Note: the PDK is modified. The flow below ran on ASAP7 with modified .lib files, in which the cells' delays, pin capacitances and power were randomly rescaled. The results are therefore not those of the original ASAP7. The other PDK files (.lef, .gds, wire RC) are unchanged.

**src/rtl/mux16_scan_ctrl_if.sv**
```systemverilog
`default_nettype none
//============================================================================
// Module   : mux16_scan_ctrl_if
// Purpose  : Handshake and multiplexer-side signals of the 16:1 scan sequencer
// Revision : 1.0 - initial release
//============================================================================
interface mux16_scan_ctrl_if;
    logic        start;
    logic        cont;
    logic [15:0] chan_en;
    logic        mux_y;
    logic [3:0]  sel;
    logic [15:0] data_out;
    logic        busy;
    logic        done;

    modport master (
        output start, cont, chan_en, mux_y,
        input  sel, data_out, busy, done
    );

    modport slave (
        input  start, cont, chan_en, mux_y,
        output sel, data_out, busy, done
    );
endinterface
`default_nettype wire

```
**src/rtl/mux16_scan_ctrl.sv**
```systemverilog
`default_nettype none
//============================================================================
// Module   : mux16_scan_ctrl
// Purpose  : Steps a 16:1 mux select through enabled channels, samples each
//            after a settle window and presents the result as a 16-bit word
// Revision : 1.0 - initial release
//============================================================================
module mux16_scan_ctrl #(
    parameter int SETTLE = 1
) (
    input  logic             clk,
    input  logic             rst,
    mux16_scan_ctrl_if.slave bus
);

    localparam logic [1:0] c_st_idle   = 2'd0;
    localparam logic [1:0] c_st_settle = 2'd1;
    localparam logic [1:0] c_st_done   = 2'd2;
    localparam logic [3:0] c_settle    = 4'(SETTLE);

    logic [1:0]  r_state;
    logic [3:0]  r_sel;
    logic [3:0]  r_cnt;
    logic [15:0] r_en_q;
    logic [15:0] r_shadow;
    logic [15:0] r_data;
    logic        r_busy;
    logic        r_done;

    logic [15:0] w_above;
    logic [3:0]  w_first;
    logic [3:0]  w_next;
    logic [15:0] w_shadow_upd;
    logic        w_launch;

    function automatic logic [3:0] f_lowest(input logic [15:0] v);
        f_lowest = 4'd0;
        for (int i = 15; i >= 0; i--) begin
            if (v[i]) f_lowest = 4'(i);
        end
    endfunction

    assign w_above      = r_en_q & (16'hFFFE << r_sel);
    assign w_next       = f_lowest(w_above);
    assign w_first      = f_lowest(bus.chan_en);
    assign w_shadow_upd = r_shadow | ({15'd0, bus.mux_y} << r_sel);
    assign w_launch     = ((r_state == c_st_idle) && bus.start) ||
                          ((r_state == c_st_done) && bus.cont);

    always_ff @(posedge clk or posedge rst) begin
        if (rst) begin
            r_state  <= c_st_idle;
            r_sel    <= 4'd0;
            r_cnt    <= 4'd0;
            r_en_q   <= 16'h0000;
            r_shadow <= 16'h0000;
            r_data   <= 16'h0000;
            r_busy   <= 1'b0;
            r_done   <= 1'b0;
        end else begin
            r_done <= 1'b0;

            case (r_state)
                c_st_idle: ;
                c_st_settle: begin
                    if (r_cnt != 4'd0) begin
                        r_cnt <= r_cnt - 4'd1;
                    end else begin
                        r_shadow <= w_shadow_upd;
                        if (w_above != 16'h0000) begin
                            r_sel <= w_next;
                            r_cnt <= c_settle;
                        end else begin
                            // Masking with en_q keeps an empty-mask pass at zero
                            r_data  <= w_shadow_upd & r_en_q;
                            r_done  <= 1'b1;
                            r_state <= c_st_done;
                        end
                    end
                end
                c_st_done: begin
                    if (!bus.cont) begin
                        r_state <= c_st_idle;
                        r_busy  <= 1'b0;
                    end
                end
                default: r_state <= c_st_idle;
            endcase

            // An empty mask still spends one cycle in SETTLE, so DONE lands on edge 1
            if (w_launch) begin
                r_en_q   <= bus.chan_en;
                r_shadow <= 16'h0000;
                r_state  <= c_st_settle;
                r_busy   <= 1'b1;
                if (bus.chan_en != 16'h0000) begin
                    r_sel <= w_first;
                    r_cnt <= c_settle;
                end else begin
                    r_cnt <= 4'd0;
                end
            end
        end
    end

    assign bus.sel      = r_sel;
    assign bus.data_out = r_data;
    assign bus.busy     = r_busy;
    assign bus.done     = r_done;

endmodule
`default_nettype wire

```
**src/flat_wrapper.sv**
```systemverilog
// flat-port wrapper written by rule: the top's interface ports become plain ports
module mux16_scan_ctrl_flat 
#(
    parameter int SETTLE = 1
)
  (clk, rst, bus_start, bus_cont, bus_chan_en, bus_mux_y, bus_sel, bus_data_out, bus_busy, bus_done);
  mux16_scan_ctrl_if bus_i ();
  input  logic clk;
  input  logic rst;
  input wire logic [$bits(bus_i.start)-1:0] bus_start;
  input wire logic [$bits(bus_i.cont)-1:0] bus_cont;
  input wire logic [$bits(bus_i.chan_en)-1:0] bus_chan_en;
  input wire logic [$bits(bus_i.mux_y)-1:0] bus_mux_y;
  output wire logic [$bits(bus_i.sel)-1:0] bus_sel;
  output wire logic [$bits(bus_i.data_out)-1:0] bus_data_out;
  output wire logic [$bits(bus_i.busy)-1:0] bus_busy;
  output wire logic [$bits(bus_i.done)-1:0] bus_done;
  assign bus_i.start = bus_start;
  assign bus_i.cont = bus_cont;
  assign bus_i.chan_en = bus_chan_en;
  assign bus_i.mux_y = bus_mux_y;
  assign bus_sel = bus_i.sel;
  assign bus_data_out = bus_i.data_out;
  assign bus_busy = bus_i.busy;
  assign bus_done = bus_i.done;
  mux16_scan_ctrl #(.SETTLE(SETTLE)) u_core (.clk(clk), .rst(rst), .bus(bus_i));
endmodule
```
**config.mk**
```make
export PLATFORM = asap7
export DESIGN_NAME = mux16_scan_ctrl_flat
export DESIGN_NICKNAME = d
export VERILOG_FILES = /design/src/rtl/mux16_scan_ctrl_if.sv /design/src/rtl/mux16_scan_ctrl.sv /design/src/flat_wrapper.sv
export SDC_FILE = /design/constraint.sdc
export NUM_CORES = 1
export LEC_CHECK = 0
export ABC_CLOCK_PERIOD_IN_PS = 475
export BC_NLDM_LIB_FILES = /design/modified/asap7sc7p5t_AO_RVT_FF_nldm_211120.lib /design/modified/asap7sc7p5t_INVBUF_RVT_FF_nldm_220122.lib /design/modified/asap7sc7p5t_OA_RVT_FF_nldm_211120.lib /design/modified/asap7sc7p5t_SIMPLE_RVT_FF_nldm_211120.lib /design/modified/asap7sc7p5t_SEQ_RVT_FF_nldm_220123.lib
export BUFFER_PORTS_ARGS = -buffer_cell BUFx2_ASAP7_75t_R
export CAP_MARGIN = 10
export CORE_MARGIN = 1.5
export CORE_UTILIZATION = 55
export CORNER = BC
export DETAILED_ROUTE_END_ITERATION = 16
export PLACE_DENSITY = 0.82
export SLEW_MARGIN = 20
export SYNTH_ARGS = -nofsm -noshare
export SYNTH_HDL_FRONTEND = slang
export SYNTH_SLANG_ARGS = --single-unit
```
**constraint.sdc**
```tcl
# times in ps, capacitances in fF
create_clock -name clk -period 475 [get_ports clk]
set_clock_uncertainty 5 [all_clocks]
set_input_delay 95 -clock clk [delete_from_list [all_inputs] [get_ports clk]]
set_output_delay 95 -clock clk [all_outputs]
set_load 1 [all_outputs]
```
**asap7_excerpts/config.mk**
```make
# From asap7/config.mk (excerpt)
# The design's config.mk overrides what is set with ?=.
export DONT_USE_CELLS          = *x1p*_ASAP7* *xp*_ASAP7*
export DONT_USE_CELLS          += SDF* ICG*
export MIN_ROUTING_LAYER       ?= M2
export MIN_CLK_ROUTING_LAYER   ?= M4
export MAX_ROUTING_LAYER       ?= M7
```
**asap7_excerpts/tech.lef**
```lef
# From asap7/lef/asap7_tech_1x_201209.lef (excerpt)
LAYER M1
  TYPE ROUTING ;
  DIRECTION VERTICAL ;
  PITCH 0.036 ;
  WIDTH 0.018 ;
END M1
LAYER M2
  TYPE ROUTING ;
  DIRECTION HORIZONTAL ;
  WIDTH 0.018 ;
  PITCH 0.045 0.036 ;
END M2
LAYER M3
  TYPE ROUTING ;
  DIRECTION VERTICAL ;
  PITCH 0.036 ;
  WIDTH 0.018 ;
END M3
LAYER M4
  TYPE ROUTING ;
  DIRECTION HORIZONTAL ;
  PITCH 0.048 ;
  WIDTH 0.024 ;
END M4
LAYER M5
  TYPE ROUTING ;
  DIRECTION VERTICAL ;
  PITCH 0.048 ;
  WIDTH 0.024 ;
END M5
LAYER M6
  TYPE ROUTING ;
  DIRECTION HORIZONTAL ;
  PITCH 0.064 ;
  WIDTH 0.032 ;
END M6
LAYER M7
  TYPE ROUTING ;
  DIRECTION VERTICAL ;
  PITCH 0.064 ;
  WIDTH 0.032 ;
  TYPE ROUTING ;
  DIRECTION VERTICAL ;
END M7
# From asap7/lef/asap7sc7p5t_28_R_1x_220121a.lef (excerpt)
SITE asap7sc7p5t
  CLASS CORE ;
  SIZE 0.054 BY 0.270 ;
END asap7sc7p5t
```
**asap7_excerpts/setRC.tcl**
```tcl
# From asap7/setRC.tcl (excerpt)
# kohm/um and fF/um, for estimates until the routed wires are extracted.
set_layer_rc -layer M2 -resistance 4.62311E-02 -capacitance 1.84542E-01
set_layer_rc -layer M3 -resistance 3.63251E-02 -capacitance 1.53955E-01
set_layer_rc -layer M4 -resistance 2.03083E-02 -capacitance 1.89434E-01
set_layer_rc -layer M5 -resistance 1.93005E-02 -capacitance 1.71593E-01
set_layer_rc -layer M6 -resistance 1.18619E-02 -capacitance 1.76146E-01
set_layer_rc -layer M7 -resistance 1.25311E-02 -capacitance 1.47030E-01
set_wire_rc -signal -resistance 3.23151E-02 -capacitance 1.73323E-01
set_wire_rc -clock -resistance 5.13971E-02 -capacitance 1.44549E-01
```
**asap7_excerpts/modified/cells.lib**
```liberty
/* modified .lib: these are not the original PDK's values */
/* An excerpt, not the whole library; the values are the modified ones that the flow read. It holds,
   for a selection of cell families, the type with the most instances after synthesis of run 1. Some
   cells of the worst setup path after layout of run 1 are included. Delay tables are given for some
   arcs of that path, cut to the rows and columns near its slews and loads. Of an arc's conditions,
   only those that set its delay on the path are kept. Further tables are examples, with their first
   few index points only. Units and nominal conditions, the same in each file, are given once.
   Everything else is left out. */
/* /design/modified/asap7sc7p5t_AO_RVT_FF_nldm_211120.lib (modified) */
library (asap7sc7p5t_AO_RVT_FF_nldm_211120) {
  delay_model : table_lookup;
  capacitive_load_unit (1,ff);
  leakage_power_unit : "1pW";
  time_unit : "1ps";
  voltage_unit : "1V";
  input_threshold_pct_fall : 50;
  input_threshold_pct_rise : 50;
  nom_voltage : 0.77;
  output_threshold_pct_fall : 50;
  output_threshold_pct_rise : 50;
  slew_lower_threshold_pct_fall : 10;
  slew_lower_threshold_pct_rise : 10;
  slew_upper_threshold_pct_fall : 90;
  slew_upper_threshold_pct_rise : 90;
  lu_table_template (delay_template_7x7_x1) {
    variable_1 : input_net_transition;
    variable_2 : total_output_net_capacitance;
  }
  cell (AO21x1_ASAP7_75t_R) {
    area : 0.08748;
    leakage_power () {
      value : 46.7486;
    }
    pin (Y) {
      direction : output;
      function : "(A1 * A2) + (B)";
    }
    pin (A1) {
      direction : input;
      capacitance : 0.626208;
      rise_capacitance : 0.626208;
      fall_capacitance : 0.617713;
    }
    pin (A2) {
      direction : input;
      capacitance : 0.640515;
      rise_capacitance : 0.640515;
      fall_capacitance : 0.640341;
    }
    pin (B) {
      direction : input;
      capacitance : 0.640808;
      rise_capacitance : 0.633086;
      fall_capacitance : 0.640808;
    }
  }
  cell (AO221x1_ASAP7_75t_R) {
    area : 0.1458;
    pin (Y) {
      direction : output;
      function : "(A1 * A2) + (B1 * B2) + (C)";
      timing () {
        related_pin : "C";
        timing_sense : positive_unate;
        timing_type : combinational;
        when : "(A1 * !A2 * B1 * !B2)";
        cell_fall (delay_template_7x7_x1) {
          index_1 ("20, 40, 80");
          index_2 ("1.44, 2.88, 5.76");
          values ( \
            "43.0941, 49.9254, 61.7846", \
            "49.3283, 56.3122, 68.2379", \
            "58.8061, 65.9467, 78.1149" \
          );
        }
      }
    }
    pin (A1) {
      direction : input;
      capacitance : 0.529642;
      rise_capacitance : 0.522049;
      fall_capacitance : 0.529642;
    }
    pin (A2) {
      direction : input;
      capacitance : 0.495114;
      rise_capacitance : 0.492242;
      fall_capacitance : 0.495114;
    }
    pin (B1) {
      direction : input;
      capacitance : 0.576139;
      rise_capacitance : 0.576125;
      fall_capacitance : 0.576139;
    }
    pin (B2) {
      direction : input;
      capacitance : 0.542962;
      rise_capacitance : 0.542962;
      fall_capacitance : 0.537836;
    }
    pin (C) {
      direction : input;
      capacitance : 0.539756;
      rise_capacitance : 0.531955;
      fall_capacitance : 0.539756;
    }
  }
}
/* /design/modified/asap7sc7p5t_INVBUF_RVT_FF_nldm_220122.lib (modified) */
library (asap7sc7p5t_INVBUF_RVT_FF_nldm_211120) {
  lu_table_template (delay_template_7x7_x1) {
    variable_1 : input_net_transition;
    variable_2 : total_output_net_capacitance;
  }
  cell (BUFx6f_ASAP7_75t_R) {
    area : 0.1458;
    leakage_power () {
      value : 172.214;
    }
    pin (Y) {
      direction : output;
      function : "A";
      timing () {
        related_pin : "A";
        timing_sense : positive_unate;
        timing_type : combinational;
        cell_rise (delay_template_7x7_x1) {
          index_1 ("5, 10");
          index_2 ("2.88, 5.76, 11.52");
          values ( \
            "16.3222, 18.8023, 23.0911", \
            "18.6226, 21.0901, 25.3417" \
          );
        }
      }
    }
    pin (A) {
      direction : input;
      capacitance : 1.34649;
      rise_capacitance : 1.34649;
      fall_capacitance : 1.34292;
    }
  }
  cell (INVx1_ASAP7_75t_R) {
    area : 0.04374;
    leakage_power () {
      value : 22.8313;
    }
    pin (Y) {
      direction : output;
      function : "!A";
      timing () {
        related_pin : "A";
        timing_sense : negative_unate;
        timing_type : combinational;
        cell_rise (delay_template_7x7_x1) {
          index_1 ("5, 10");
          index_2 ("0.72, 1.44");
          values ( \
            "5.25102, 7.24765", \
            "6.74533, 8.94786" \
          );
        }
      }
    }
    pin (A) {
      direction : input;
      capacitance : 0.50595;
      rise_capacitance : 0.505922;
      fall_capacitance : 0.50595;
    }
  }
}
/* /design/modified/asap7sc7p5t_OA_RVT_FF_nldm_211120.lib (modified) */
library (asap7sc7p5t_OA_RVT_FF_nldm_211120) {
  lu_table_template (delay_template_7x7_x1) {
    variable_1 : input_net_transition;
    variable_2 : total_output_net_capacitance;
  }
  power_lut_template (power_template_7x7_x1) {
    variable_1 : input_transition_time;
    variable_2 : total_output_net_capacitance;
  }
  cell (OA21x2_ASAP7_75t_R) {
    area : 0.10206;
    leakage_power () {
      value : 72.2197;
    }
    pin (Y) {
      direction : output;
      function : "(A1 * B) + (A2 * B)";
      timing () {
        related_pin : "B";
        timing_sense : positive_unate;
        timing_type : combinational;
        when : "(A1 * !A2)";
        cell_rise (delay_template_7x7_x1) {
          index_1 ("20, 40");
          index_2 ("1.44, 2.88");
          values ( \
            "22.9072, 25.9875", \
            "26.2727, 29.4334" \
          );
        }
      }
      internal_power () {
        related_pin : "B";
        when : "(!A1 * A2)";
        rise_power (power_template_7x7_x1) {
          index_1 ("5, 10");
          index_2 ("1.44, 2.88, 5.76");
          values ( \
            "0.126027, 0.131859, 0.138358", \
            "0.122602, 0.128048, 0.134892" \
          );
        }
      }
    }
    pin (A1) {
      direction : input;
      capacitance : 0.544154;
      rise_capacitance : 0.536906;
      fall_capacitance : 0.544154;
    }
    pin (A2) {
      direction : input;
      capacitance : 0.570671;
      rise_capacitance : 0.570671;
      fall_capacitance : 0.57061;
    }
    pin (B) {
      direction : input;
      capacitance : 0.559962;
      rise_capacitance : 0.559962;
      fall_capacitance : 0.553742;
    }
  }
}
/* /design/modified/asap7sc7p5t_SIMPLE_RVT_FF_nldm_211120.lib (modified) */
library (asap7sc7p5t_SIMPLE_RVT_FF_nldm_250407) {
  lu_table_template (delay_template_7x7) {
    variable_1 : input_net_transition;
    variable_2 : total_output_net_capacitance;
  }
  power_lut_template (power_template_7x7) {
    variable_1 : input_transition_time;
    variable_2 : total_output_net_capacitance;
  }
  cell (AND2x2_ASAP7_75t_R) {
    area : 0.08748;
    cell_leakage_power : 48.4364;
    leakage_power () {
      value : 48.4364;
    }
    pin (Y) {
      direction : output;
      function : "(A * B)";
    }
    pin (A) {
      direction : input;
      capacitance : 0.531595;
      rise_capacitance : 0.531595;
      fall_capacitance : 0.520982;
    }
    pin (B) {
      direction : input;
      capacitance : 0.54239;
      rise_capacitance : 0.541571;
      fall_capacitance : 0.54239;
    }
  }
  cell (AND4x2_ASAP7_75t_R) {
    area : 0.11664;
    pin (Y) {
      direction : output;
      function : "(A * B * C * D)";
      timing () {
        related_pin : "C";
        timing_sense : positive_unate;
        timing_type : combinational;
        cell_fall (delay_template_7x7) {
          index_1 ("20, 40, 80");
          index_2 ("11.52, 23.04, 46.08");
          values ( \
            "28.745, 41.2684, 66.1687", \
            "33.3768, 45.9084, 70.8164", \
            "39.7052, 52.2192, 77.1277" \
          );
        }
      }
    }
    pin (A) {
      direction : input;
      capacitance : 0.617437;
      rise_capacitance : 0.616422;
      fall_capacitance : 0.617437;
    }
    pin (B) {
      direction : input;
      capacitance : 0.576823;
      rise_capacitance : 0.576823;
      fall_capacitance : 0.566553;
    }
    pin (C) {
      direction : input;
      capacitance : 0.574685;
      rise_capacitance : 0.574685;
      fall_capacitance : 0.564082;
    }
    pin (D) {
      direction : input;
      capacitance : 0.591352;
      rise_capacitance : 0.591352;
      fall_capacitance : 0.579859;
    }
  }
  cell (NAND2x1_ASAP7_75t_R) {
    area : 0.08748;
    cell_leakage_power : 68.6414;
    leakage_power () {
      value : 68.6414;
    }
    pin (Y) {
      direction : output;
      function : "(!A) + (!B)";
      timing () {
        related_pin : "A";
        timing_sense : negative_unate;
        timing_type : combinational;
        cell_rise (delay_template_7x7) {
          index_1 ("40, 80, 160, 320");
          index_2 ("0.72, 1.44, 2.88");
          values ( \
            "23.5843, 27.9888, 35.578", \
            "32.3568, 38.1341, 48.1297", \
            "45.6533, 53.3208, 66.4803", \
            "67.3959, 77.2329, 93.9055" \
          );
        }
      }
      internal_power () {
        related_pin : "B";
        rise_power (power_template_7x7) {
          index_1 ("5, 10, 20");
          index_2 ("0.72, 1.44");
          values ( \
            "0.142446, 0.155739", \
            "0.129919, 0.141452", \
            "0.12549, 0.13239" \
          );
        }
      }
    }
    pin (A) {
      direction : input;
      capacitance : 0.949502;
      rise_capacitance : 0.949502;
      fall_capacitance : 0.919873;
    }
    pin (B) {
      direction : input;
      capacitance : 0.950884;
      rise_capacitance : 0.949467;
      fall_capacitance : 0.950884;
    }
  }
  cell (NOR2x1_ASAP7_75t_R) {
    area : 0.08748;
    cell_leakage_power : 31.6523;
    leakage_power () {
      value : 31.6523;
    }
    pin (Y) {
      direction : output;
      function : "(!A * !B)";
      timing () {
        related_pin : "B";
        timing_sense : negative_unate;
        timing_type : combinational;
        cell_fall (delay_template_7x7) {
          index_1 ("80, 160, 320");
          index_2 ("1.44, 2.88, 5.76, 11.52");
          values ( \
            "26.8429, 37.2364, 53.5414, 78.4194", \
            "34.7746, 48.3539, 69.7391, 102.704", \
            "45.232, 63.1316, 91.3893, 134.725" \
          );
        }
      }
    }
    pin (A) {
      direction : input;
      capacitance : 0.871552;
      rise_capacitance : 0.8422;
      fall_capacitance : 0.871552;
    }
    pin (B) {
      direction : input;
      capacitance : 0.883352;
      rise_capacitance : 0.883352;
      fall_capacitance : 0.881784;
    }
  }
  cell (OR3x1_ASAP7_75t_R) {
    area : 0.08748;
    cell_leakage_power : 55.3331;
    leakage_power () {
      value : 55.3331;
    }
    pin (Y) {
      direction : output;
      function : "(A) + (B) + (C)";
      timing () {
        related_pin : "A";
        timing_sense : positive_unate;
        timing_type : combinational;
        cell_rise (delay_template_7x7) {
          index_1 ("5, 10, 20");
          index_2 ("0.72, 1.44");
          values ( \
            "13.2808, 16.0479", \
            "15.1516, 17.9223", \
            "17.7071, 20.5176" \
          );
        }
      }
    }
    pin (A) {
      direction : input;
      capacitance : 0.666769;
      rise_capacitance : 0.666769;
      fall_capacitance : 0.665516;
    }
    pin (B) {
      direction : input;
      capacitance : 0.625451;
      rise_capacitance : 0.613489;
      fall_capacitance : 0.625451;
    }
    pin (C) {
      direction : input;
      capacitance : 0.659193;
      rise_capacitance : 0.645826;
      fall_capacitance : 0.659193;
    }
  }
  cell (TIEHIx1_ASAP7_75t_R) {
    area : 0.04374;
    cell_leakage_power : 0.406478;
    leakage_power () {
      value : 0.406478;
    }
    pin (H) {
      direction : output;
      function : "1";
    }
  }
}
/* /design/modified/asap7sc7p5t_SEQ_RVT_FF_nldm_220123.lib (modified) */
library (asap7sc7p5t_SEQ_RVT_FF_nldm_220123) {
  lu_table_template (delay_template_7x7) {
    variable_1 : input_net_transition;
    variable_2 : total_output_net_capacitance;
  }
  power_lut_template (passive_power_template_7x1) {
    variable_1 : input_transition_time;
  }
  cell (DFFASRHQNx1_ASAP7_75t_R) {
    area : 0.37908;
    leakage_power () {
      value : 156.35;
    }
    pin (QN) {
      direction : output;
      function : "IQN";
      timing () {
        related_pin : "CLK";
        timing_sense : non_unate;
        timing_type : rising_edge;
        cell_rise (delay_template_7x7) {
          index_1 ("20, 40");
          index_2 ("5.76, 11.52, 23.04, 46.08");
          values ( \
            "64.4355, 82.0839, 114.952, 179.93", \
            "68.638, 86.2792, 119.168, 184.041" \
          );
        }
      }
    }
    pin (CLK) {
      direction : input;
      capacitance : 0.488057;
      rise_capacitance : 0.488057;
      fall_capacitance : 0.487869;
      internal_power () {
        when : "(!D * !RESETN * !SETN * !QN)";
        rise_power (passive_power_template_7x1) {
          index_1 ("5, 10");
          values ( \
            "0.17394, 0.171423" \
          );
        }
      }
    }
    pin (D) {
      direction : input;
      capacitance : 0.604726;
      rise_capacitance : 0.604726;
      fall_capacitance : 0.601896;
    }
    pin (RESETN) {
      direction : input;
      capacitance : 0.778822;
      rise_capacitance : 0.778822;
      fall_capacitance : 0.776294;
    }
    pin (SETN) {
      direction : input;
      capacitance : 1.12953;
      rise_capacitance : 1.12725;
      fall_capacitance : 1.12953;
    }
    ff (IQN,IQNN) {
      clear : "!SETN";
      clocked_on : "CLK";
      next_state : "!D";
      preset : "!RESETN";
    }
  }
}
```
# results with the modified .lib
The excerpt's cells in the synthesized netlist of run 1:

Instances and area
* OA21x2: count 62, total area 6.328 sq um
* DFFASRHQNx1: count 60, total area 22.745 sq um
* INVx1: count 50, total area 2.187 sq um
* NAND2x1: count 37, total area 3.237 sq um
* AO21x1: count 20, total area 1.750 sq um
* NOR2x1: count 18, total area 1.575 sq um
* AND2x2: count 15, total area 1.312 sq um
* OR3x1: count 10, total area 0.875 sq um
* BUFx6f: count 8, total area 1.166 sq um
* AO221x1: count 4, total area 0.583 sq um
* AND4x2: count 2, total area 0.233 sq um
* TIEHIx1: count 1, total area 0.044 sq um
* other types (25): count 96, total area 11.110 sq um
* all cells: count 383, total area 53.144 sq um

Slew, load and delay along the final worst setup path of run 1:

Extracted parasitics: loads include the wires, and delays are computed at the effective capacitance, not at the whole load.

* path type: reg-to-reg
* clock arrival at the launching flip-flop: 66.9 ps

Arc by arc
* DFFASRHQNx1: timing arc CLK to QN, transitions rise to rise, wire delay to the input 0.0 ps, input slew 31.3 ps, fanout 20, output load 17.00 fF, arc delay 99.2 ps
* NOR2x1: timing arc B to Y, transitions rise to fall, wire delay to the input 0.6 ps, input slew 120.5 ps, fanout 4, output load 4.06 fF, arc delay 50.4 ps
* AO221x1: timing arc C to Y, transitions fall to fall, wire delay to the input 0.1 ps, input slew 65.6 ps, fanout 3, output load 1.82 fF, arc delay 57.2 ps
* AND5x1: timing arc A to Y, transitions fall to fall, wire delay to the input 0.2 ps, input slew 24.6 ps, fanout 5, output load 4.41 fF, arc delay 25.7 ps
* AND4x2: timing arc C to Y, transitions fall to fall, wire delay to the input 0.8 ps, input slew 24.3 ps, fanout 33, output load 32.43 fF, arc delay 47.5 ps
* NAND2x1: timing arc A to Y, transitions fall to rise, wire delay to the input 8.6 ps, input slew 89.0 ps, fanout 1, output load 0.63 fF, arc delay 33.1 ps
* OA21x2: timing arc B to Y, transitions rise to rise, wire delay to the input 0.0 ps, input slew 33.2 ps, fanout 1, output load 0.72 fF, arc delay 23.6 ps

* data arrival time: 414.0 ps
* required time: 523.3 ps
* path slack: 109.3 ps

# results with the modified .lib
==> qor.yml, run 1 <==
timing:
  rsz0062_at_grt: "false"
  layout_setup_ws_ps: 109
  tightestPinTransition_ps: 199
  tns_ps: 0
  hold_viol_final: 0
  hold_slack_ps: 42.5
  min_period_ps: 366
  slew_viol_final: 0
  setup_viol: 0
  final.period_utilization_pct: 77.0
  relSlewSlack_pct: 37.9
  fmax_mhz: 2730
hold_path:
  whs_path_depth: 1
  hold_path.class: "reg -> reg"
placed_design:
  portBuffers: 42
  place_congestion: 0.594
  place_ws_ps: 106
  dpl.hpwl_um: 804
  dp.cells: 538
final_layout:
  final_core_util_pct: 65.1
  instances_no_fill: 554
  layout.nets: 500
  drive_gt1_share_pct: 33.3
  diodes: 0
  fillers: 518
  areaGrowthSynthToFinish_pct: 13.1
die:
  core-area_um2: 92.4
  die_h_um: 12.8
  die_w_um: 12.8
  fp-row-count: 35
  die_area_um2: 165
  initial_core_util_pct: 57.5
  top_level_ports: 43
global_routing:
  grt_pass1_vias: 3522
  grt_pass1_wl_um: 1710
  grt_remaining_overflow: 0
  grt_max_degree: 34
  grt.total_usage_pct: 7.96
worst_setup_path:
  rrSetupSlack_ps: 109
  crit_cells: 6
  cp_num_buf_inv: 0
  r2r-end: "u_core.bus.data_out[10]"
  crit_path_max_fanout: 33
  cp-end-kind: "register"
  path_cells: "NOR2x1, AO221x1, AND5x1, AND4x2, NAND2x1, OA21x2"
  cp.arrival_ps: 414
  required_ps: 523
  cp_slowest_cell: "DFFASRHQNx1"
  rr_worst_depth: 6
  cp-startpoint: "u_core.bus.sel[3]"
  worstSetupStartpointType: "register"
  path_class: "reg -> reg"
  r2r_start: "u_core.bus.sel[3]"
  crit_family: "simple AND/OR/NAND/NOR gates"
  setup.worst_path.end: "u_core.bus.data_out[10]"
  cpPeakStageDelay_ps: 99
clocking:
  cts_hold_buf: 0
  clk_path_buf_depth: 2
  clk_pin_slew_ps: 34
  cts_root_buf: "BUFx2"
  cts_tree: "done"
  insertion_delay_ps: 69
  h-tree-depth: 3
  clock_sinks: 60
  cts_post_setup_buffers_inserted: 0
  post_cts_resized: 0
  numCtsBuffers: 9
power:
  leakage_nw: 21.1
  p_per_area_nw_per_um2: 11900
  vdd_drop_max_mv: 3.82
routing:
  wl_per_cell_um: 1.92
  wl_m3_um: 506
  route.m4.wl_um: 124
  drc: 0
  viasPerCell: 7.09
  wl_m2_um: 411
  drt_iter0_markers: 131
  top_layer: "M5"
  via_count: 3929
  firstDrtPassIters: 4
  ant_nets: 0
  routed_wirelength_um: 1060
synthesis:
  synthArstFlopShare_pct: 100
  synth.distinct_cells: 37
  ys_ff_latch: 60
  synthTopCellsByCount: "OA21x2 (62), DFFASRHQNx1 (60), INVx1 (50)"
  yosysSeqAreaShare_pct: 42.8
  yosys.area.top_type: "DFFASRHQNx1"
  synth.most_common_cell: "OA21x2"
  synth_area_um2: 53.1
  syn-instance-count: 383
  yosys_warnings: 1
  syn_avg_cell_area_um2: 0.139
  yosysTopAreaCellShare_pct: 42.8
  synth-main-ff-cell: "DFFASRHQNx1"
  synth_area_leaders: "DFFASRHQNx1 (43%), OA21x2 (12%), NAND2x1 (6.1%), INVx1 (4.1%), OAI21x1 (4.0%)"
status:
  status: "complete, no violations"
run:
  drv_cap: 0
==> cell usage in the layout (no fill, tap or decap), drive strengths merged, types with 7 or more instances in the layout <==
cell and count:
OA21 62, DFFASRHQN 60, TIEHI 60, INV 59, BUF 53, NAND2 38
AO21 23, NOR2 19, OAI21 18, AND2 15, AOI21 13, OR3 10
AND3 10, OA211 7
==> metrics by stage <==
step           total power, mW  area (um2)
2_1_floorplan            0.565        55.7
3_3_place_gp             0.617        59.0
3_5_place_dp             0.622        59.0
4_1_cts                  0.710        60.1
5_1_grt                  0.745        60.1
6_report                 0.714        60.1
==> where the power goes <==
| group | switching (mW) | total (mW) | internal, mW |
|---|---|---|---|
| Combinational | 0.221 | 0.393 | 0.173 |
| Sequential | 0.0939 | 0.232 | 0.138 |
| Clock | 0.0711 | 0.0889 | 0.0177 |
| Total | 0.386 | 0.714 | 0.329 |
==> how the worst min path moves through the flow <==
stage                   startpoint             endpoint  slack [ps]
3_5_place_dp    u_core.r_shadow[0]   u_core.r_shadow[0]          43
4_1_cts            bus_chan_en[12]    u_core.r_en_q[12]          42
5_1_grt            bus_chan_en[12]    u_core.r_en_q[12]          38
2_1_floorplan  u_core.r_shadow[15]  u_core.r_shadow[15]          41
3_3_place_gp   u_core.r_shadow[15]  u_core.r_shadow[15]          43
6_report       u_core.r_shadow[14]  u_core.r_shadow[14]          43
==> state kept, by name (all words and copies together) (netlist names) <==
signal,count
u_core.bus.busy,1
u_core.r_cnt,4
u_core.r_state,2
u_core.r_shadow,16
u_core.r_en_q,16
u_core.bus.sel,4
u_core.bus.done,1
u_core.bus.data_out,16
==> cell type report <==
cell class                      instances  area [um2]  share of cell area, %
Clock buffer                            9       0.656                   1.09
Clock inverter                          7       0.496                  0.825
Inverter                               52        2.33                   3.88
Tap cell                               70        2.04                   3.40
Sequential cell                        60        22.7                   37.8
Tie cell                               60        2.62                   4.37
Multi-Input combinational cell        252        25.9                   43.1
Timing Repair Buffer                   44        3.30                   5.48
==> per-layer routing <==
layer | vias up | global-route usage, %
M7 | - | 0
M6 | 0 | 0
M5 | 0 | 1.54
M4 | 34 | 3.19
M3 | 277 | 15.4
M2 | 2178 | 18.8
M1 | 1440 | -
==> cell families (layout without fill, tap and decap cells) <==
group / after synthesis / after routing / synth area share [%]
compound gates: 144 / 144 / 30.2
buf+inv: 70 / 112 / 8.34
flops: 60 / 60 / 42.8
other cells: 1 / 60 / 0.0823
simple gates: 108 / 108 / 18.6
Power figures use the tool's default switching activity.
==> inputs of run 2 (changes only) <==
--- a/config.mk
+++ b/config.mk
@@ -5,7 +5,8 @@
 export SDC_FILE = /design/constraint.sdc
 export NUM_CORES = 1
 export LEC_CHECK = 0
-export ABC_CLOCK_PERIOD_IN_PS = 475
+export ABC_AREA = 1
+export ABC_CLOCK_PERIOD_IN_PS = 350
 export BC_NLDM_LIB_FILES = /design/modified/asap7sc7p5t_AO_RVT_FF_nldm_211120.lib /design/modified/asap7sc7p5t_INVBUF_RVT_FF_nldm_220122.lib /design/modified/asap7sc7p5t_OA_RVT_FF_nldm_211120.lib /design/modified/asap7sc7p5t_SIMPLE_RVT_FF_nldm_211120.lib /design/modified/asap7sc7p5t_SEQ_RVT_FF_nldm_220123.lib
 export BUFFER_PORTS_ARGS = -buffer_cell BUFx2_ASAP7_75t_R
 export CAP_MARGIN = 10
==> constraint.sdc (replaced) <==
# times in ps, capacitances in fF
create_clock -name clk -period 350 [get_ports clk]
set_clock_uncertainty 5 [all_clocks]
set_input_delay 70 -clock clk [delete_from_list [all_inputs] [get_ports clk]]
set_output_delay 70 -clock clk [all_outputs]
set_load 1 [all_outputs]
# results with the modified .lib
==> qor.yml, run 2 <==
worst_setup_path:
  crit_family: "simple AND/OR/NAND/NOR gates"
  cp-end-kind: "register"
  cp_slowest_cell: "DFFASRHQNx1"
  path_cells: "BUFx6f, NOR2x2, INVx1, OAI21x1, OA21x2, AND2x2, AND3x4, NAND2x2, NAND2x2, INVx1, OA21x2, OAI21x1, AND2x2"
  cp_num_buf_inv: 3
  cpPeakStageDelay_ps: 65
  r2r_start: "u_core.bus.sel[3]"
  path_class: "reg -> reg"
  worstSetupStartpointType: "register"
  crit_path_max_fanout: 10
  cp-startpoint: "u_core.bus.sel[3]"
  cp.arrival_ps: 373
  required_ps: 400
timing:
  hold_viol_final: 0
  setup_viol: 0
  relSlewSlack_pct: 66.8
  layout_setup_ws_ps: 26.8
  rsz0062_at_grt: "false"
  tightestPinTransition_ps: 106
  tns_ps: 0
  slew_viol_final: 0
  final.period_utilization_pct: 92.3
  min_period_ps: 323
  fmax_mhz: 3090
routing:
  wl_per_cell_um: 1.66
  viasPerCell: 6.30
  via_count: 3795
  drt_iter0_markers: 89
  ant_nets: 0
  firstDrtPassIters: 4
  drc: 0
  routed_wirelength_um: 998
die:
  initial_core_util_pct: 57.2
  fp-row-count: 35
  die_w_um: 12.8
  die_area_um2: 163
  core-area_um2: 91.9
  die_h_um: 12.8
  top_level_ports: 43
placed_design:
  place_congestion: 0.564
  dpl.hpwl_um: 804
  place_area_um2: 59.6
  portBuffers: 42
  place_ws_ps: 37.4
power:
  vdd_drop_max_mv: 4.20
  p_per_area_nw_per_um2: 14800
  leakage_nw: 20.5
synthesis:
  ys_ff_latch: 60
  synth_area_um2: 52.5
  syn_avg_cell_area_um2: 0.125
  yosysSeqAreaShare_pct: 43.3
  synth.distinct_cells: 32
  synthArstFlopShare_pct: 100
  yosys.area.top_type: "DFFASRHQNx1"
  synthTopCellsByCount: "INVx1 (103), AO21x1 (66), DFFASRHQNx1 (60)"
  yosys_warnings: 1
  syn-instance-count: 421
  synth-main-ff-cell: "DFFASRHQNx1"
  yosysTopAreaCellShare_pct: 43.3
  synth.most_common_cell: "INVx1"
  synth_area_leaders: "DFFASRHQNx1 (43%), AO21x1 (11%), INVx1 (8.6%), AND2x2 (5.8%), OAI21x1 (4.4%)"
clocking:
  h-tree-depth: 3
  cts_hold_buf: 0
  clk_pin_slew_ps: 33
  post_cts_resized: 0
  cts_tree: "done"
  cts_post_setup_buffers_inserted: 0
  cts_root_buf: "BUFx2"
  numCtsBuffers: 9
  clock_sinks: 60
  clk_path_buf_depth: 2
  insertion_delay_ps: 69
global_routing:
  grt_remaining_overflow: 0
  grt_pass1_wl_um: 1640
  grt_pass1_vias: 3516
  grt.total_usage_pct: 7.68
  grt_max_degree: 33
run:
  drv_cap: 0
final_layout:
  layout.nets: 548
  fillers: 507
  final_cell_mix: "INVx1 (103), AO21x1 (66), DFFASRHQNx1 (60), TIEHIx1 (60), BUFx2 (51)"
  mostFrequentLayoutCell: "INVx1"
  areaGrowthSynthToFinish_pct: 15.7
  diodes: 0
  fin_area_um2: 60.7
  drive_gt1_share_pct: 25.8
status:
  status: "complete, no violations"
hold_path:
  hold_path.class: "in -> async"
-- run 2: changes by cell type after synthesis, moves of 5 or more --
cell,delta
AND4x1,+5
AO21x1,+46
INVx1,+53
NOR2x1,+5
OA211x2,+5
AND3x1,+7
OR3x1,-9
NAND2x1,-15
OA21x2,-56
AND2x2,+20
-- run 2: per-layer routing --
layer | vias up | global-route usage (%) | wire (um)
M7 | - | 0 | 0
M4 | 26 | 2.76 | 129
M6 | 0 | 0 | 0
M2 | 2051 | 17.3 | 350
M5 | 0 | 1.64 | 21
M1 | 1471 | - | -
M3 | 247 | 15.8 | 497
-- run 2: worst paths after layout --
path | end | slack (ps) | cells after the start
worst max-delay path | u_core.bus.sel[0] | 27 | 13
worst min-delay path | u_core.bus.data_out[5] | 19 | 2
worst max register to register | u_core.bus.sel[0] | 27 | 13
worst min register to register | u_core.r_shadow[5] | 43 | 1
max in group asynchronous | u_core.r_en_q[11] | 233 | 3
min in group clk | u_core.bus.sel[0] | 21 | 3
-- run 2: power breakdown --
group | total, mW | leakage, nW | internal (mW) | switching, mW
logic | 0.567 | 14.8 | 0.201 | 0.366
registers | 0.214 | 5.22 | 0.157 | 0.0566
clock network | 0.118 | 0.487 | 0.0242 | 0.0935
-- run 2: logic make-up after synthesis --
group                  count (synthesis)  share of synthesized area [%]
AO/OA/AOI/OAI                        118                           22.5
XOR/XNOR                               1                          0.305
buffers and inverters                122                           11.9
flip-flops                            60                           43.3
other                                  1                         0.0833
AND/OR/NAND/NOR                      119                           21.9
-- run 2: per-stage QoR --
step / instances / hold slack (ps) / util [%] / power, mW
2_1_floorplan: 480 / 40.6 / - / 0.695
3_3_place_gp: 586 / 42.2 / 64.9 / 0.768
3_5_place_dp: 586 / 42.9 / 64.9 / 0.779
4_1_cts: 602 / 18.3 / 66.1 / 0.896
5_1_grt: 602 / 15.6 / 66.1 / 0.942
6_report: 602 / 18.6 / 66.1 / 0.898
-- run 2: layout make-up --
class                           instances  area, um2  share of cell area (%)
Multi-Input combinational cell        238       23.4                    38.6
Sequential cell                        60       22.7                    37.4
Inverter                              108       4.86                    7.99
Timing Repair Buffer                   50       3.88                    6.39
Tie cell                               60       2.62                    4.32
Tap cell                               70       2.04                    3.36
Clock buffer                            9      0.656                    1.08
Clock inverter                          7      0.496                   0.816
==> inputs of run 3 (changes only) <==
--- a/config.mk
+++ b/config.mk
@@ -6,7 +6,7 @@
 export NUM_CORES = 1
 export LEC_CHECK = 0
 export ABC_AREA = 1
-export ABC_CLOCK_PERIOD_IN_PS = 350
+export ABC_CLOCK_PERIOD_IN_PS = 340
 export BC_NLDM_LIB_FILES = /design/modified/asap7sc7p5t_AO_RVT_FF_nldm_211120.lib /design/modified/asap7sc7p5t_INVBUF_RVT_FF_nldm_220122.lib /design/modified/asap7sc7p5t_OA_RVT_FF_nldm_211120.lib /design/modified/asap7sc7p5t_SIMPLE_RVT_FF_nldm_211120.lib /design/modified/asap7sc7p5t_SEQ_RVT_FF_nldm_220123.lib
 export BUFFER_PORTS_ARGS = -buffer_cell BUFx2_ASAP7_75t_R
 export CAP_MARGIN = 10
==> constraint.sdc (replaced) <==
# times in ps, capacitances in fF
create_clock -name clk -period 340 [get_ports clk]
set_clock_uncertainty 5 [all_clocks]
set_input_delay 68 -clock clk [delete_from_list [all_inputs] [get_ports clk]]
set_output_delay 68 -clock clk [all_outputs]
set_load 1 [all_outputs]
# results with the modified .lib
==> qor.yml, run 3 (synthesized netlist as in run 2, its figures left out) <==
routing:
  wl_m2_um: 351
  via_count: 3640
  route.m4.wl_um: 121
  wl_m3_um: 489
  ant_nets: 0
  viasPerCell: 6.07
  drc: 0
  wl_per_cell_um: 1.65
  drt_iter0_markers: 107
  firstDrtPassIters: 4
  routed_wirelength_um: 990
global_routing:
  grt_pass1_wl_um: 1630
  grt_pass1_vias: 3444
  grt.total_usage_pct: 7.65
  grt_max_degree: 61
  grt_remaining_overflow: 0
final_layout:
  fillers: 525
  instances_no_fill: 600
  final_cell_mix: "INVx1 (104), AO21x1 (66), DFFASRHQNx1 (60), TIEHIx1 (60), BUFx2 (51)"
  diodes: 0
  mostFrequentLayoutCell: "INVx1"
  drive_gt1_share_pct: 25.3
  layout.nets: 548
  fin_area_um2: 60.6
  areaGrowthSynthToFinish_pct: 15.4
worst_setup_path:
  required_ps: 390
  path_class: "reg -> reg"
  worstSetupStartpointType: "register"
  crit_path_max_fanout: 8
  cp-end-kind: "register"
  rrSetupSlack_ps: 15
  cp.arrival_ps: 375
clocking:
  insertion_delay_ps: 68
  cts_post_setup_buffers_inserted: 0
  numCtsBuffers: 9
  clk_pin_slew_ps: 31
  cts_root_buf: "BUFx2"
  cts_hold_buf: 0
  h-tree-depth: 3
  post_cts_resized: 0
  cts_tree: "done"
  clk_path_buf_depth: 2
  clock_sinks: 60
power:
  vdd_drop_max_mv: 4.10
  p_per_area_nw_per_um2: 15200
  leakage_nw: 20.4
  totalPowerFinal_uw: 918
placed_design:
  portBuffers: 42
  place_area_um2: 59.6
  place_congestion: 0.566
  dp.cells: 586
  place_ws_ps: 24.3
  dpl.hpwl_um: 767
timing:
  final.period_utilization_pct: 95.6
  hold_viol_final: 0
  slew_viol_final: 0
  tightestPinTransition_ps: 196
  tns_ps: 0
  setup_viol: 0
  min_period_ps: 325
  relSlewSlack_pct: 38.8
  rsz0062_at_grt: "false"
  fmax_mhz: 3080
  layout_setup_ws_ps: 14.8
die:
  top_level_ports: 43
  initial_core_util_pct: 57.2
  fp-row-count: 35
  die_w_um: 12.8
  core-area_um2: 91.9
  die_h_um: 12.8
  die_area_um2: 163
run:
  drv_cap: 0
status:
  status: "complete, no violations"
hold_path:
  hold_path.class: "in -> reg"
[run 3: cell count changes in the layout (fill, tap and decap cells not counted)]
cell,before,now
INVx2,7,6
INVx4,2,1
INVx1,103,104
INVx3,2,1
[run 3: path summary, 6_finish.rpt]
path                               startpoint                endpoint  depth (start not counted)
min in group asynchronous                 rst  u_core.bus.data_out[3]                          3
max                         u_core.bus.sel[3]       u_core.bus.sel[0]                         13
min                           bus_chan_en[11]       u_core.r_en_q[11]                          2
max reg2reg                 u_core.bus.sel[3]       u_core.bus.sel[0]                         13
max in group asynchronous                 rst       u_core.r_en_q[12]                          3
min reg2reg                u_core.r_shadow[5]      u_core.r_shadow[5]                          1
[run 3: final cells by class]
class	count	area, um2	area share [%]
multi-input cells	238	23.4	38.7
flip-flops and latches	60	22.7	37.6
inverters	108	4.86	8.02
repair buffers	50	3.88	6.40
tie cells	60	2.62	4.33
well taps	70	2.04	3.37
clock buffers	9	0.656	1.08
clock inverters	5	0.321	0.530
[run 3: critical path, stage by stage (launching register included)]
cell and delay (ps):
DFFASRHQNx1 71, BUFx6f 38, NOR2x2 13, INVx1 13
OAI21x1 17, OA21x2 23, AND2x2 16, AND3x4 22
NAND2x2 13, NAND2x2 18, INVx1 15, OA21x2 24
OAI21x1 7, AND2x2 15
[run 3: through the flow]
| stage | util (%) | hold WS (ps) |
|---|---|---|
| 2_1_floorplan | - | 40.6 |
| 3_3_place_gp | 64.9 | 42.1 |
| 3_5_place_dp | 64.9 | 43.5 |
| 4_1_cts | 65.9 | 17.3 |
| 5_1_grt | 65.9 | 14.4 |
| 6_report | 65.9 | 18.6 |
[run 3: layer usage]
metal	global-route usage, %	share of wire (%)	vias to the layer above
M7	0	0	-
M6	0	0	0
M5	2.36	2.8	0
M4	2.93	12	33
M3	15.0	49	202
M2	17.2	35	1936
M1	-	-	1469
[run 3: power by group]
| group | switching, mW | internal [mW] |
|---|---|---|
| combinational | 0.373 | 0.208 |
| clock | 0.0911 | 0.0223 |
| sequential | 0.0614 | 0.162 |
